===== src/rtl/lsu_dmem_bridge.sv =====
// Load/store bridge from the core data port to a valid/grant/rvalid DMEM bus.
// Handles one access at a time: lane steering, load extension, fault and timeout reporting.
module lsu_dmem_bridge #(
  parameter int ADDR_W  = 12,
  parameter int TIMEOUT = 64
) (
  input  logic              CLK,
  input  logic              RSTn,
  input  logic              req_valid,
  input  logic              req_we,
  input  logic [2:0]        req_funct3,
  input  logic [ADDR_W-1:0] req_addr,
  input  logic [31:0]       req_wdata,
  output logic              busy,
  output logic              rsp_valid,
  output logic [31:0]       rsp_rdata,
  output logic              fault,
  output logic [1:0]        fault_code,
  output logic              mem_req,
  output logic              mem_we,
  output logic [3:0]        mem_be,
  output logic [ADDR_W-3:0] mem_addr,
  output logic [31:0]       mem_wdata,
  input  logic              mem_gnt,
  input  logic              mem_rvalid,
  input  logic [31:0]       mem_rdata
);

  localparam int CNT_W = (TIMEOUT > 2) ? $clog2(TIMEOUT) : 1;

  typedef enum logic [1:0] {S_IDLE = 2'd0, S_REQ = 2'd1, S_WAIT = 2'd2, S_RESP = 2'd3} state_t;

  state_t            state_q;
  logic [CNT_W-1:0]  cnt_q;
  logic [2:0]        funct3_q;
  logic [1:0]        off_q;
  logic              busy_q, rsp_valid_q, fault_q, mem_req_q, mem_we_q;
  logic [31:0]       rsp_rdata_q, mem_wdata_q;
  logic [1:0]        fault_code_q;
  logic [3:0]        mem_be_q;
  logic [ADDR_W-3:0] mem_addr_q;

  logic              illegal_s, misal_s;
  logic [3:0]        be_s;
  logic [31:0]       wdata_s;

  // Shift the addressed lane down and extend it according to the load type.
  function automatic logic [31:0] load_extract(input logic [2:0] f3, input logic [1:0] off,
                                               input logic [31:0] d);
    logic [31:0] lane;
    lane = d >> {off, 3'b000};
    case (f3)
      3'b000:  return {{24{lane[7]}}, lane[7:0]};
      3'b001:  return {{16{lane[15]}}, lane[15:0]};
      3'b100:  return {24'h000000, lane[7:0]};
      3'b101:  return {16'h0000, lane[15:0]};
      default: return d;
    endcase
  endfunction

  // Size 2'b11 is never legal; bit 2 is only legal for LBU/LHU.
  assign illegal_s = (req_funct3[1:0] == 2'b11) | (req_funct3[2] & (req_we | req_funct3[1]));

  // Byte-enable mask, replicated store data and alignment check for the incoming request.
  always_comb begin
    be_s    = 4'b0000;
    wdata_s = req_wdata;
    misal_s = 1'b0;
    case (req_funct3[1:0])
      2'b00: begin
        be_s    = 4'b0001 << req_addr[1:0];
        wdata_s = {4{req_wdata[7:0]}};
      end
      2'b01: begin
        be_s    = 4'b0011 << {req_addr[1], 1'b0};
        wdata_s = {2{req_wdata[15:0]}};
        misal_s = req_addr[0];
      end
      2'b10: begin
        be_s    = 4'b1111;
        misal_s = |req_addr[1:0];
      end
      default: begin
        be_s    = 4'b0000;
        misal_s = 1'b0;
      end
    endcase
  end

  // Access FSM; every output is registered alongside the state transition.
  always_ff @(posedge CLK or negedge RSTn) begin
    if (!RSTn) begin
      state_q      <= S_IDLE;
      cnt_q        <= '0;
      funct3_q     <= 3'b000;
      off_q        <= 2'b00;
      busy_q       <= 1'b0;
      rsp_valid_q  <= 1'b0;
      rsp_rdata_q  <= 32'h0000_0000;
      fault_q      <= 1'b0;
      fault_code_q <= 2'b00;
      mem_req_q    <= 1'b0;
      mem_we_q     <= 1'b0;
      mem_be_q     <= 4'b0000;
      mem_addr_q   <= '0;
      mem_wdata_q  <= 32'h0000_0000;
    end else begin
      case (state_q)
        S_IDLE: begin
          if (req_valid) begin
            funct3_q <= req_funct3;
            off_q    <= req_addr[1:0];
            busy_q   <= 1'b1;
            if (illegal_s || misal_s) begin
              state_q      <= S_RESP;
              rsp_valid_q  <= 1'b1;
              rsp_rdata_q  <= 32'h0000_0000;
              fault_q      <= 1'b1;
              fault_code_q <= illegal_s ? 2'b10 : 2'b01;
            end else begin
              state_q     <= S_REQ;
              cnt_q       <= '0;
              mem_req_q   <= 1'b1;
              mem_we_q    <= req_we;
              mem_be_q    <= be_s;
              mem_addr_q  <= req_addr[ADDR_W-1:2];
              mem_wdata_q <= wdata_s;
            end
          end
        end
        S_REQ: begin
          if (mem_gnt || cnt_q == CNT_W'(TIMEOUT - 1)) begin
            mem_req_q   <= 1'b0;
            mem_we_q    <= 1'b0;
            mem_be_q    <= 4'b0000;
            mem_addr_q  <= '0;
            mem_wdata_q <= 32'h0000_0000;
          end
          if (mem_gnt && mem_we_q) begin
            state_q     <= S_RESP;
            rsp_valid_q <= 1'b1;
            rsp_rdata_q <= 32'h0000_0000;
          end else if (mem_gnt) begin
            state_q <= S_WAIT;
            cnt_q   <= cnt_q + CNT_W'(1);
          end else if (cnt_q == CNT_W'(TIMEOUT - 1)) begin
            state_q      <= S_RESP;
            rsp_valid_q  <= 1'b1;
            rsp_rdata_q  <= 32'h0000_0000;
            fault_q      <= 1'b1;
            fault_code_q <= 2'b11;
          end else begin
            cnt_q <= cnt_q + CNT_W'(1);
          end
        end
        S_WAIT: begin
          if (mem_rvalid) begin
            state_q     <= S_RESP;
            rsp_valid_q <= 1'b1;
            rsp_rdata_q <= load_extract(funct3_q, off_q, mem_rdata);
          end else if (cnt_q == CNT_W'(TIMEOUT - 1)) begin
            state_q      <= S_RESP;
            rsp_valid_q  <= 1'b1;
            rsp_rdata_q  <= 32'h0000_0000;
            fault_q      <= 1'b1;
            fault_code_q <= 2'b11;
          end else begin
            cnt_q <= cnt_q + CNT_W'(1);
          end
        end
        S_RESP: begin
          state_q      <= S_IDLE;
          busy_q       <= 1'b0;
          rsp_valid_q  <= 1'b0;
          rsp_rdata_q  <= 32'h0000_0000;
          fault_q      <= 1'b0;
          fault_code_q <= 2'b00;
        end
        default: begin
          state_q <= S_IDLE;
          busy_q  <= 1'b0;
        end
      endcase
    end
  end

  assign busy       = busy_q;
  assign rsp_valid  = rsp_valid_q;
  assign rsp_rdata  = rsp_rdata_q;
  assign fault      = fault_q;
  assign fault_code = fault_code_q;
  assign mem_req    = mem_req_q;
  assign mem_we     = mem_we_q;
  assign mem_be     = mem_be_q;
  assign mem_addr   = mem_addr_q;
  assign mem_wdata  = mem_wdata_q;

endmodule


===== config.mk =====
export PLATFORM = asap7
export DESIGN_NAME = lsu_dmem_bridge
export DESIGN_NICKNAME = d
export VERILOG_FILES = /design/src/rtl/lsu_dmem_bridge.sv
export SDC_FILE = /design/constraint.sdc
export NUM_CORES = 1
export LEC_CHECK = 0
export ABC_AREA = 1
export BUFFER_PORTS_ARGS = -buffer_cell BUFx2_ASAP7_75t_R
export CORE_MARGIN = 1
export CORE_UTILIZATION = 45
export CORNER = TC
export CTS_BUF_LIST = BUFx4_ASAP7_75t_R BUFx8_ASAP7_75t_R
export DETAILED_ROUTE_END_ITERATION = 6
export PLACE_DENSITY = 0.71
export SLEW_MARGIN = 20
export SYNTH_ARGS = -nofsm -noshare
export SYNTH_HDL_FRONTEND = slang
export SYNTH_SLANG_ARGS = --single-unit

===== constraint.sdc =====
# times in ps, capacitances in fF
create_clock -name CLK -period 270 [get_ports CLK]
set_input_delay 54 -clock CLK [delete_from_list [all_inputs] [get_ports CLK]]
set_output_delay 54 -clock CLK [all_outputs]
set_load 0.5 [all_outputs]

==> reports/qor.yml, run 1 <==
yosys:
  synth_compound_area_share_pct: 23.2
  yosys-top-cells-area: "DFFASRHQNx1 (36%), NAND2x1 (13%), OAI21x1 (9.5%), NAND2x2 (6.4%), INVx1 (6.1%)"
  synthXorXnorAreaFrac_pct: 0.312
  syn_inst: 825
  synth_area_um2: 103
  yosys.area.top_type_share_pct: 36.1
  synth_warnings: 1
  yosysSeqAreaShare_pct: 36.1
  yosysTopAreaCell: "DFFASRHQNx1"
  synth_area_per_cell_um2: 0.125
  ys_seq_elements: 98
  synth_comb_area_leader: "simple AND/OR/NAND/NOR gates"
  synth-async-reset-ratio_pct: 100
  synthSimpleGateAreaFrac_pct: 30.0
  synthDistinctLibCells: 29
  synthFlopType: "DFFASRHQNx1"
  yosys.area_share.adder_pct: 0
floorplan:
  dieArea_um2: 293
  fp.dieW_um: 17.1
  io-pin-count: 170
  die_y_um: 17.1
  initial_utilization_pct: 46.0
  coreArea_um2: 224
  rows: 55
timing:
  slew_headroom_pct: 67.3
  fin_worst_skew_ps: 4.24
  slew_viol_final: 0
  hold_violations: 0
  holdWs_ps: 2.51
  fin_crit_sh_pct: 104
  fin_crit_ps: 281
  fmax_mhz: 3560
  setup_ws_ps: -11.3
  tightest_slew_ps: 105
  rsz0062_at_grt: "yes"
  setup_viol: 81
worst_setup_path:
  reg2regPathDepth: 10
  crit_required_ps: 319
  start_kind: "flip-flop"
  criticalPathCategory: "reg2reg"
  end_kind: "flip-flop"
  rr_endpoint: "mem_wdata[4]"
  arrival_ps: 331
  path_max_fanout: 6
  startpoint: "state_q[1]"
  r2r-start: "state_q[1]"
  ff2ff_setup_slack_ps: -11
pwr:
  ir_drop_uv: 6880
  p_total_mw: 3.36
  p_per_area_nw_per_um2: 24700
  p_switching_mw: 1.53
  internal_power_mw: 1.83
  pwr-share-seq_pct: 21.8
  p_leak_nw: 104
  swShare_pct: 45.5
  pwr-share-comb_pct: 71.3
  p_clk_share_pct: 6.9
global_route:
  grt_usage_pct: 9.93
  grt_max_degree: 32
  grt_pass1_vias: 7423
  grt_pass1_wl_um: 3780
  grt-ovfl-total: 0
placement:
  port_buffers: 169
  placed_area_um2: 127
  dp_hpwl_um: 1820
  place_congestion: 0.583
clock_network:
  clkLatencyLatePin_ps: 67
  cts.path.max_buffers: 2
  clkTransAtPathRegs_ps: 33
  cts_tree: "done"
  cts_made_buffers: 9
  cts-root-buf: "BUFx4"
  htreeDepth: 3
  clkSinkCount: 98
routing:
  via_per_inst: 6.31
  finalWirelength_um: 2440
  route.detailed.drc: 0
  via_count: 8109
  antenna_left: 0
  drt_iter0_drc: 106
  wl_per_cell_um: 1.90
  first_pass_iters: 5
final_layout:
  fillers: 1232
  seqCellArea_um2: 37.1
  final_area_um2: 136
  multi_input_area_um2: 57.2
  antenna_cells: 0
  post-route-util_pct: 60.8
  drive_gt1_share_pct: 39.5
  synthToLayoutAreaGrowth_pct: 32.2
  finalNetCount: 1257
outcome:
  violations: "negative setup slack"
  outcome: "finished with violations"
flow_run:
  cap_violations: 0
hold_path:
  hold_class: "in2async"
[final cells by class]
class                      instances  share of cell area, %
clock buffer                      11                  0.825
timing repair buffer             282                   19.3
clock inverter                     4                  0.257
inverter                         146                   4.79
multi-input combinational        537                   42.0
tap                              110                   2.36
sequential                        98                   27.3
tie                               98                   3.15
[critical path, cell delays in order (launching register included)]
cell         delay, ps
DFFASRHQNx1         64
BUFx3               26
NAND2x2             16
NOR2x2              18
NOR2x2              16
OA21x2              26
BUFx6f              20
NAND2x2             20
BUFx6f              30
NAND2x2             10
NAND2x1             13
[cell families after synthesis]
family,count (synthesis)
AND/OR/NAND/NOR,317
AO/OA/AOI/OAI,217
buffers and inverters,190
flip-flops,98
XOR/XNOR,2
other,1
[synth_stat cells, drive strengths merged (3+ instances only)]
| cell type | count |
|---|---|
| DFFASRHQN | 98 |
| OR3 | 11 |
| AOI22 | 5 |
| AOI21 | 42 |
| INV | 146 |
| OAI21 | 84 |
| AND2 | 26 |
| NOR2 | 61 |
| AND3 | 7 |
| NAND2 | 202 |
| BUF | 44 |
| OR2 | 4 |
| AO21 | 32 |
| AO22 | 3 |
| OA21 | 49 |
[state kept, by name, summed over array words and instances (netlist names)]
| register | count |
|---|---|
| funct3_q | 3 |
| rsp_rdata | 32 |
| cnt_q | 6 |
| off_q | 2 |
| rsp_valid | 1 |
| state_q | 2 |
| mem_be | 4 |
| fault | 1 |
| busy | 1 |
| mem_req | 1 |
| mem_wdata | 32 |
| fault_code | 2 |
| mem_addr | 10 |
| mem_we | 1 |
[timing repair]
| action | 4_1_cts | 5_1_grt |
|---|---|---|
| gates cloned | 9 | 5 |
| endpoints found under the setup margin | 81 | 87 |
| hold endpoints to repair | 20 | 0 |
| setup buffers | 14 | 10 |
| gates resized for setup | 13 | 48 |
| hold buffers | 1 | 0 |
| pin swaps | 13 | 46 |
[power groups by stage]
stage | clock (mW) | sequential (mW) | combinational, mW
after floorplan | 0 | 0.724 | 1.56
after global placement | 0 | 0.744 | 2.02
after detailed placement | 0 | 0.746 | 2.03
after CTS | 0.234 | 0.731 | 2.24
after global routing | 0.248 | 0.742 | 2.51
final | 0.233 | 0.732 | 2.40
[stage by stage]
step	instances	TNS [ps]	setup WS [ps]
after detailed placement	1232	-499	-11.3
after floorplan	922	-704	-16.6
final	1286	-426	-11.3
after global routing	1286	-1232	-20.5
after global placement	1232	-290	-7.07
after CTS	1271	-53.6	-4.47
[worst max-delay path by stage]
stage,endpoint,slack [ps],cells after the start
2_1_floorplan,mem_wdata[11],-17,10
3_3_place_gp,rsp_rdata[13],-7,7
3_5_place_dp,mem_be[3],-11,10
4_1_cts,mem_wdata[31],-4,10
5_1_grt,mem_wdata[12],-20,10
6_report,mem_wdata[4],-11,10
[layout by cell type (no fill, tap or decap), types with 49 or more instances in the layout]
cell type,count
NOR2x1,54
INVx1,142
NAND2x1,130
DFFASRHQNx1,98
TIEHIx1,98
OA21x2,49
NAND2x2,73
OAI21x1,84
BUFx2,170
BUFx3,66
[routing by layer]
metal / part of all wire, % / vias up / global-route usage [%] / wire (µm)
M1: - / 3135 / - / -
M7: 0 / - / 0 / 0
M4: 10 / 73 / 3.58 / 252
M2: 38 / 4416 / 23.6 / 935
M6: 0 / 0 / 0 / 0
M5: 2.6 / 0 / 2.31 / 63
M3: 49 / 485 / 19.3 / 1190
Power figures use the tool's default switching activity.
==> run 2, diff against run 1 <==
CTS_BUF_LIST = default   (was BUFx4_ASAP7_75t_R BUFx8_ASAP7_75t_R)
SLEW_MARGIN = default   (was 20)
==> reports/qor.yml, run 2 (synthesis results as in run 1) <==
timing:
  slew_headroom_pct: 66.9  # was 67.3%
  fin_worst_skew_ps: 4.93  # was 4.24 ps
  rsz0062_at_grt: "yes"  # unchanged
  fmax_mhz: 3570  # was 3560 MHz
  setup_ws_ps: -10.5  # was -11.3 ps
  fin_crit_sh_pct: 104  # about the same
  fin_crit_ps: 280  # was 281 ps
  slew_viol_final: 0  # unchanged
  setup_viol: 80  # was 81
  tightest_slew_ps: 106  # was 105 ps
  hold_violations: 0  # unchanged
floorplan:
  initial_utilization_pct: 46.0  # unchanged
  fp.dieW_um: 17.1  # unchanged
  die_y_um: 17.1  # unchanged
  coreArea_um2: 224  # unchanged
  rows: 55  # unchanged
  io-pin-count: 170  # unchanged
  dieArea_um2: 293  # unchanged
global_route:
  grt_usage_pct: 9.94  # was 9.93%
  grt_pass1_vias: 7420  # was 7423
  grt_pass1_wl_um: 3780  # about the same
  grt-ovfl-total: 0  # unchanged
  grt_max_degree: 32  # unchanged
placement:
  place_congestion: 0.583  # unchanged
  port_buffers: 169  # unchanged
  dp_hpwl_um: 1820  # unchanged
  dpl.cell_count: 1232  # unchanged
  place_ws_ps: -11.3  # unchanged
routing:
  antenna_left: 0  # unchanged
  wl_per_cell_um: 1.89  # was 1.90 µm
  route.m3.wl_um: 1190  # about the same
  finalWirelength_um: 2440  # about the same
  via_per_inst: 6.31  # about the same
  via_count: 8122  # was 8109
  first_pass_iters: 3  # was 5
  route.detailed.drc: 0  # unchanged
  dr_wl_m4_um: 270  # was 252 µm
  drt_iter0_drc: 100  # was 106
  wl_m2_um: 919  # was 935 µm
worst_setup_path:
  start_kind: "flip-flop"  # unchanged
  crit_required_ps: 319  # about the same
  r2r-start: "cnt_q[3]"  # was state_q[1]
  arrival_ps: 330  # was 331 ps
  criticalPathCategory: "reg2reg"  # unchanged
  ff2ff_setup_slack_ps: -10  # was -11 ps
  reg2regPathDepth: 9  # was 10
  rr_endpoint: "mem_wdata[4]"  # unchanged
  startpoint: "cnt_q[3]"  # was state_q[1]
  path_max_fanout: 6  # unchanged
  end_kind: "flip-flop"  # unchanged
clock_network:
  clkLatencyLatePin_ps: 67  # about the same
  cts-root-buf: "BUFx4"  # unchanged
  cts.path.max_buffers: 2  # unchanged
  clkSinkCount: 98  # unchanged
  clkTransAtPathRegs_ps: 29  # was 33 ps
  cts_made_buffers: 9  # unchanged
  cts_tree: "done"  # unchanged
  htreeDepth: 3  # unchanged
hold_path:
  min_path_cells: 2
  holdPathEnd: "funct3_q[2]"
  hold_class: "in2reg"  # was in2async
  min_from: "req_funct3[2]"
pwr:
  p_clk_share_pct: 6.7  # was 6.9%
  p_switching_mw: 1.53  # about the same
  ir_drop_uv: 8330  # was 6880 µV
  pwr-share-comb_pct: 71.5  # was 71.3%
  p_leak_nw: 104  # about the same
  p_per_area_nw_per_um2: 24700  # about the same
  swShare_pct: 45.5  # about the same
  pwr-share-seq_pct: 21.8  # about the same
  internal_power_mw: 1.83  # about the same
final_layout:
  finalNetCount: 1258  # was 1257
  antenna_cells: 0  # unchanged
  most-common-layout-cells: "BUFx2 (173), INVx1 (142), NAND2x1 (131)"  # was BUFx2 (170), INVx1 (142), NAND2x1 (130)
  layout_commonest_cell: "BUFx2"  # unchanged
  synthToLayoutAreaGrowth_pct: 32.2  # about the same
  finalNonFillerCells: 1287  # was 1286
  drive_gt1_share_pct: 39.4  # was 39.5%
  post-route-util_pct: 60.8  # about the same
outcome:
  outcome: "finished with violations"  # unchanged
  violations: "negative setup slack"  # unchanged
flow_run:
  cap_violations: 0  # unchanged
## run 2: worst max-delay path, stage by stage (launching register included)
cell	delay, ps
DFFASRHQNx1	66
NOR2x1	24
NAND2x2	21
NOR2x2	21
OA21x2	35
BUFx6f	20
NAND2x2	19
BUFx6f	30
NAND2x2	10
NAND2x1	13
## run 2: layout make-up
class | instances | area (µm²)
fillers | 1231 | 87.6
multi-input cells | 537 | 57.1
flip-flops and latches | 98 | 37.1
repair buffers | 283 | 26.4
inverters | 146 | 6.52
tie cells | 98 | 4.29
well taps | 110 | 3.21
clock buffers | 11 | 1.06
clock inverters | 4 | 0.350
## run 2: power by group through the flow
stage               sequential (mW)  clock (mW)  combinational (mW)
global placement              0.744           0                2.02
CTS                           0.731       0.228                2.24
floorplan                     0.724           0                1.56
detailed placement            0.746           0                2.03
global route                  0.742       0.242                2.51
finish                        0.732       0.226                2.40
## run 2: worst max path at each step
| stage | cells after the start | endpoint | slack, ps |
|---|---|---|---|
| detailed placement | 10 | mem_be[3] | -11 |
| global placement | 7 | rsp_rdata[13] | -7 |
| CTS | 10 | mem_wdata[31] | -4 |
| floorplan | 10 | mem_wdata[11] | -17 |
| finish | 9 | mem_wdata[4] | -10 |
| global route | 10 | mem_wdata[12] | -20 |
## run 2: layer usage
metal  track usage, %  vias to the layer above  share of wire [%]
M1                  -                     3137                  -
M5               2.35                        0                2.6
M6                  0                        0                  0
M2               23.6                     4419                 38
M4               3.55                       73                 11
M7                  0                        -                  0
M3               19.3                      493                 49
## run 2: stage by stage
step	total power, mW	hold slack, ps	TNS, ps	area [µm²]
after floorplan	2.29	32.8	-704	108
after global placement	2.76	56.5	-290	127
after detailed placement	2.78	56.9	-499	127
after CTS	3.20	0.575	-54.0	132
after global routing	3.49	4.54	-1202	136
final	3.36	10.0	-392	136
## run 2: what timing repair did
action                                 4_1_cts  5_1_grt
endpoints found under the hold margin       20        1
setup buffers                               14       10
hold buffers                                 1        1
pin swaps                                   13       48
gates cloned                                 9        5
setup endpoints to repair                   81       84
gates resized for setup                     13       47
==> run 3, diff against run 2 <==
PLACE_DENSITY = default   (was 0.71)
PLACE_DENSITY_LB_ADDON = 0.3   (was default)
==> reports/qor.yml, run 3 (synthesis results as in run 1) <==
timing:
  hold_violations: 0  # unchanged
  setup_ws_ps: -8.77  # was -10.5 ps
  tns_ps: -349  # was -392 ps
  tightest_slew_ps: 184  # was 106 ps
  rsz0062_at_grt: "yes"  # unchanged
  fin_crit_sh_pct: 103  # was 104%
  setup_viol: 77  # was 80
  holdWs_ps: 3.43  # was 10.0 ps
  fmax_mhz: 3590  # was 3570 MHz
  fin_crit_ps: 279  # was 280 ps
  slew_viol_final: 0  # unchanged
  fin_worst_skew_ps: 4.67  # was 4.93 ps
  slew_headroom_pct: 42.4  # was 66.9%
worst_setup_path:
  path_max_fanout: 10  # was 6
  end_kind: "flip-flop"  # unchanged
  r2r-start: "state_q[1]"  # was cnt_q[3]
  start_kind: "flip-flop"  # unchanged
  crit_required_ps: 319  # about the same
  crit_slowest_cell: "DFFASRHQNx1"  # unchanged
  crit_path_end: "rsp_rdata[9]"  # was mem_wdata[4]
  startpoint: "state_q[1]"  # was cnt_q[3]
  cp_top_family: "flip-flops"  # was simple AND/OR/NAND/NOR gates
  cpPeakStageDelay_ps: 83  # was 66 ps
  arrival_ps: 327  # was 330 ps
  reg2regPathDepth: 7  # was 9
  rr_endpoint: "rsp_rdata[9]"  # was mem_wdata[4]
  cp.depth: 7  # was 9
  cp_common_cell: "OAI21x1"  # was NAND2x2
  path_cells: "NAND2x2, INVx3, OAI21x1, OAI21x1, NOR3x2, BUFx6f, OAI21x1"  # was NOR2x1, NAND2x2, NOR2x2, OA21x2, BUFx6f, NAND2x2, BUFx6f, NAND2x2, NAND2x1
  ff2ff_setup_slack_ps: -9  # was -10 ps
  crit_buf_inv: 2  # unchanged
  criticalPathCategory: "reg2reg"  # unchanged
routing:
  routed.top_layer: "M5"  # unchanged
  wl_m2_um: 873  # was 919 µm
  finalWirelength_um: 2300  # was 2440 µm
  wl_per_cell_um: 1.83  # was 1.89 µm
  route.m3.wl_um: 1120  # was 1190 µm
  dr_wl_m4_um: 249  # was 270 µm
  route.detailed.drc: 0  # unchanged
  via_per_inst: 6.24  # was 6.31
  drt_iter0_drc: 160  # was 100
  antenna_left: 0  # unchanged
  first_pass_iters: 4  # was 3
  via_count: 7845  # was 8122
clock_network:
  cts-root-buf: "BUFx4"  # unchanged
  cts.path.max_buffers: 2  # unchanged
  clkTransAtPathRegs_ps: 33  # was 29 ps
  htreeDepth: 3  # unchanged
  clkSinkCount: 98  # unchanged
  cts_made_buffers: 9  # unchanged
  clkLatencyLatePin_ps: 67  # about the same
  cts_tree: "done"  # unchanged
final_layout:
  synthToLayoutAreaGrowth_pct: 27.1  # was 32.2%
  drive_gt1_share_pct: 36.7  # was 39.4%
  antenna_cells: 0  # unchanged
  fillers: 1275  # was 1231
  final_area_um2: 131  # was 136 µm²
  finalNetCount: 1227  # was 1258
  multi_input_area_um2: 56.3  # was 57.1 µm²
  most-common-layout-cells: "BUFx2 (169), NAND2x1 (150), INVx1 (140)"  # was BUFx2 (173), INVx1 (142), NAND2x1 (131)
  layout_commonest_cell: "BUFx2"  # unchanged
  seqCellArea_um2: 37.1  # unchanged
floorplan:
  rows: 55  # unchanged
  coreArea_um2: 224  # unchanged
  initial_utilization_pct: 46.0  # unchanged
  die_y_um: 17.1  # unchanged
  io-pin-count: 170  # unchanged
  dieArea_um2: 293  # unchanged
  fp.dieW_um: 17.1  # unchanged
pwr:
  pwr-share-seq_pct: 23.7  # was 21.8%
  swShare_pct: 47.0  # was 45.5%
  pwr-share-comb_pct: 68.2  # was 71.5%
  p_per_area_nw_per_um2: 23600  # was 24700 nW/µm²
  internal_power_mw: 1.63  # was 1.83 mW
  p_switching_mw: 1.45  # was 1.53 mW
  p_leak_nw: 95.6  # was 104 nW
  p_clk_share_pct: 8.1  # was 6.7%
  ir_drop_uv: 7400  # was 8330 µV
outcome:
  violations: "negative setup slack"  # unchanged
  outcome: "finished with violations"  # unchanged
placement:
  port_buffers: 169  # unchanged
  placed_area_um2: 127  # about the same
  place_congestion: 0.598  # was 0.583
  place_ws_ps: -12.6  # was -11.3 ps
  dp_hpwl_um: 1800  # was 1820 µm
global_route:
  grt_usage_pct: 9.57  # was 9.94%
  grt_pass1_wl_um: 3690  # was 3780 µm
  grt_pass1_vias: 7416  # was 7420
  grt_max_degree: 99  # was 32
  grt-ovfl-total: 0  # unchanged
flow_run:
  cap_violations: 0  # unchanged
hold_path:
  hold_class: "in2async"  # was in2reg
run 3: worst min-delay path, cell delays in order:
cell    delay [ps]
BUFx2           13
BUFx3           15
BUFx10          29
run 3: worst min path at each step:
stage	startpoint	slack, ps	endpoint	cells after the start
after floorplan	RSTn	33	busy	0
after global placement	rsp_rdata[19]	57	rsp_rdata[19]	1
after detailed placement	rsp_rdata[24]	57	rsp_rdata[24]	1
after CTS	RSTn	3	mem_wdata[17]	2
after global routing	RSTn	2	mem_wdata[17]	3
final	RSTn	3	mem_wdata[17]	3
run 3: through the flow:
step           utilization, %  power [mW]  cells
2_1_floorplan               -        2.29    922
3_3_place_gp             56.6        2.72   1229
3_5_place_dp             56.6        2.74   1229
4_1_cts                  58.2        3.08   1253
5_1_grt                  58.5        3.22   1257
6_report                 58.5        3.08   1257
run 3: routing by layer:
layer  track usage, %  vias to the layer above
M1                  -                     3076
M2               22.4                     4256
M3               18.8                      443
M4               3.29                       70
M5               2.47                        0
M6                  0                        0
M7                  0                        -
run 3: cell type report:
| type | count | share of cell area, % |
|---|---|---|
| Inverter | 146 | 4.97 |
| Tap cell | 110 | 2.45 |
| Sequential cell | 98 | 28.4 |
| Clock inverter | 6 | 0.602 |
| Tie cell | 98 | 3.28 |
| Timing Repair Buffer | 252 | 16.4 |
| Multi-Input combinational cell | 537 | 43.0 |
| Clock buffer | 10 | 0.858 |
run 3: timing repair:
action,in CTS,in global routing
resized for setup,23,6
endpoints found under the hold margin,0,6
setup endpoints to repair,74,90
pin swaps,5,8
hold buffers,0,1
setup buffers,4,3
cloned,4,0
run 3: power groups by stage:
stage / logic [mW] / registers, mW / clock network, mW
floorplan: 1.56 / 0.724 / 0
global placement: 1.98 / 0.744 / 0
detailed placement: 1.99 / 0.746 / 0
CTS: 2.09 / 0.733 / 0.255
global route: 2.21 / 0.741 / 0.268
finish: 2.10 / 0.731 / 0.250
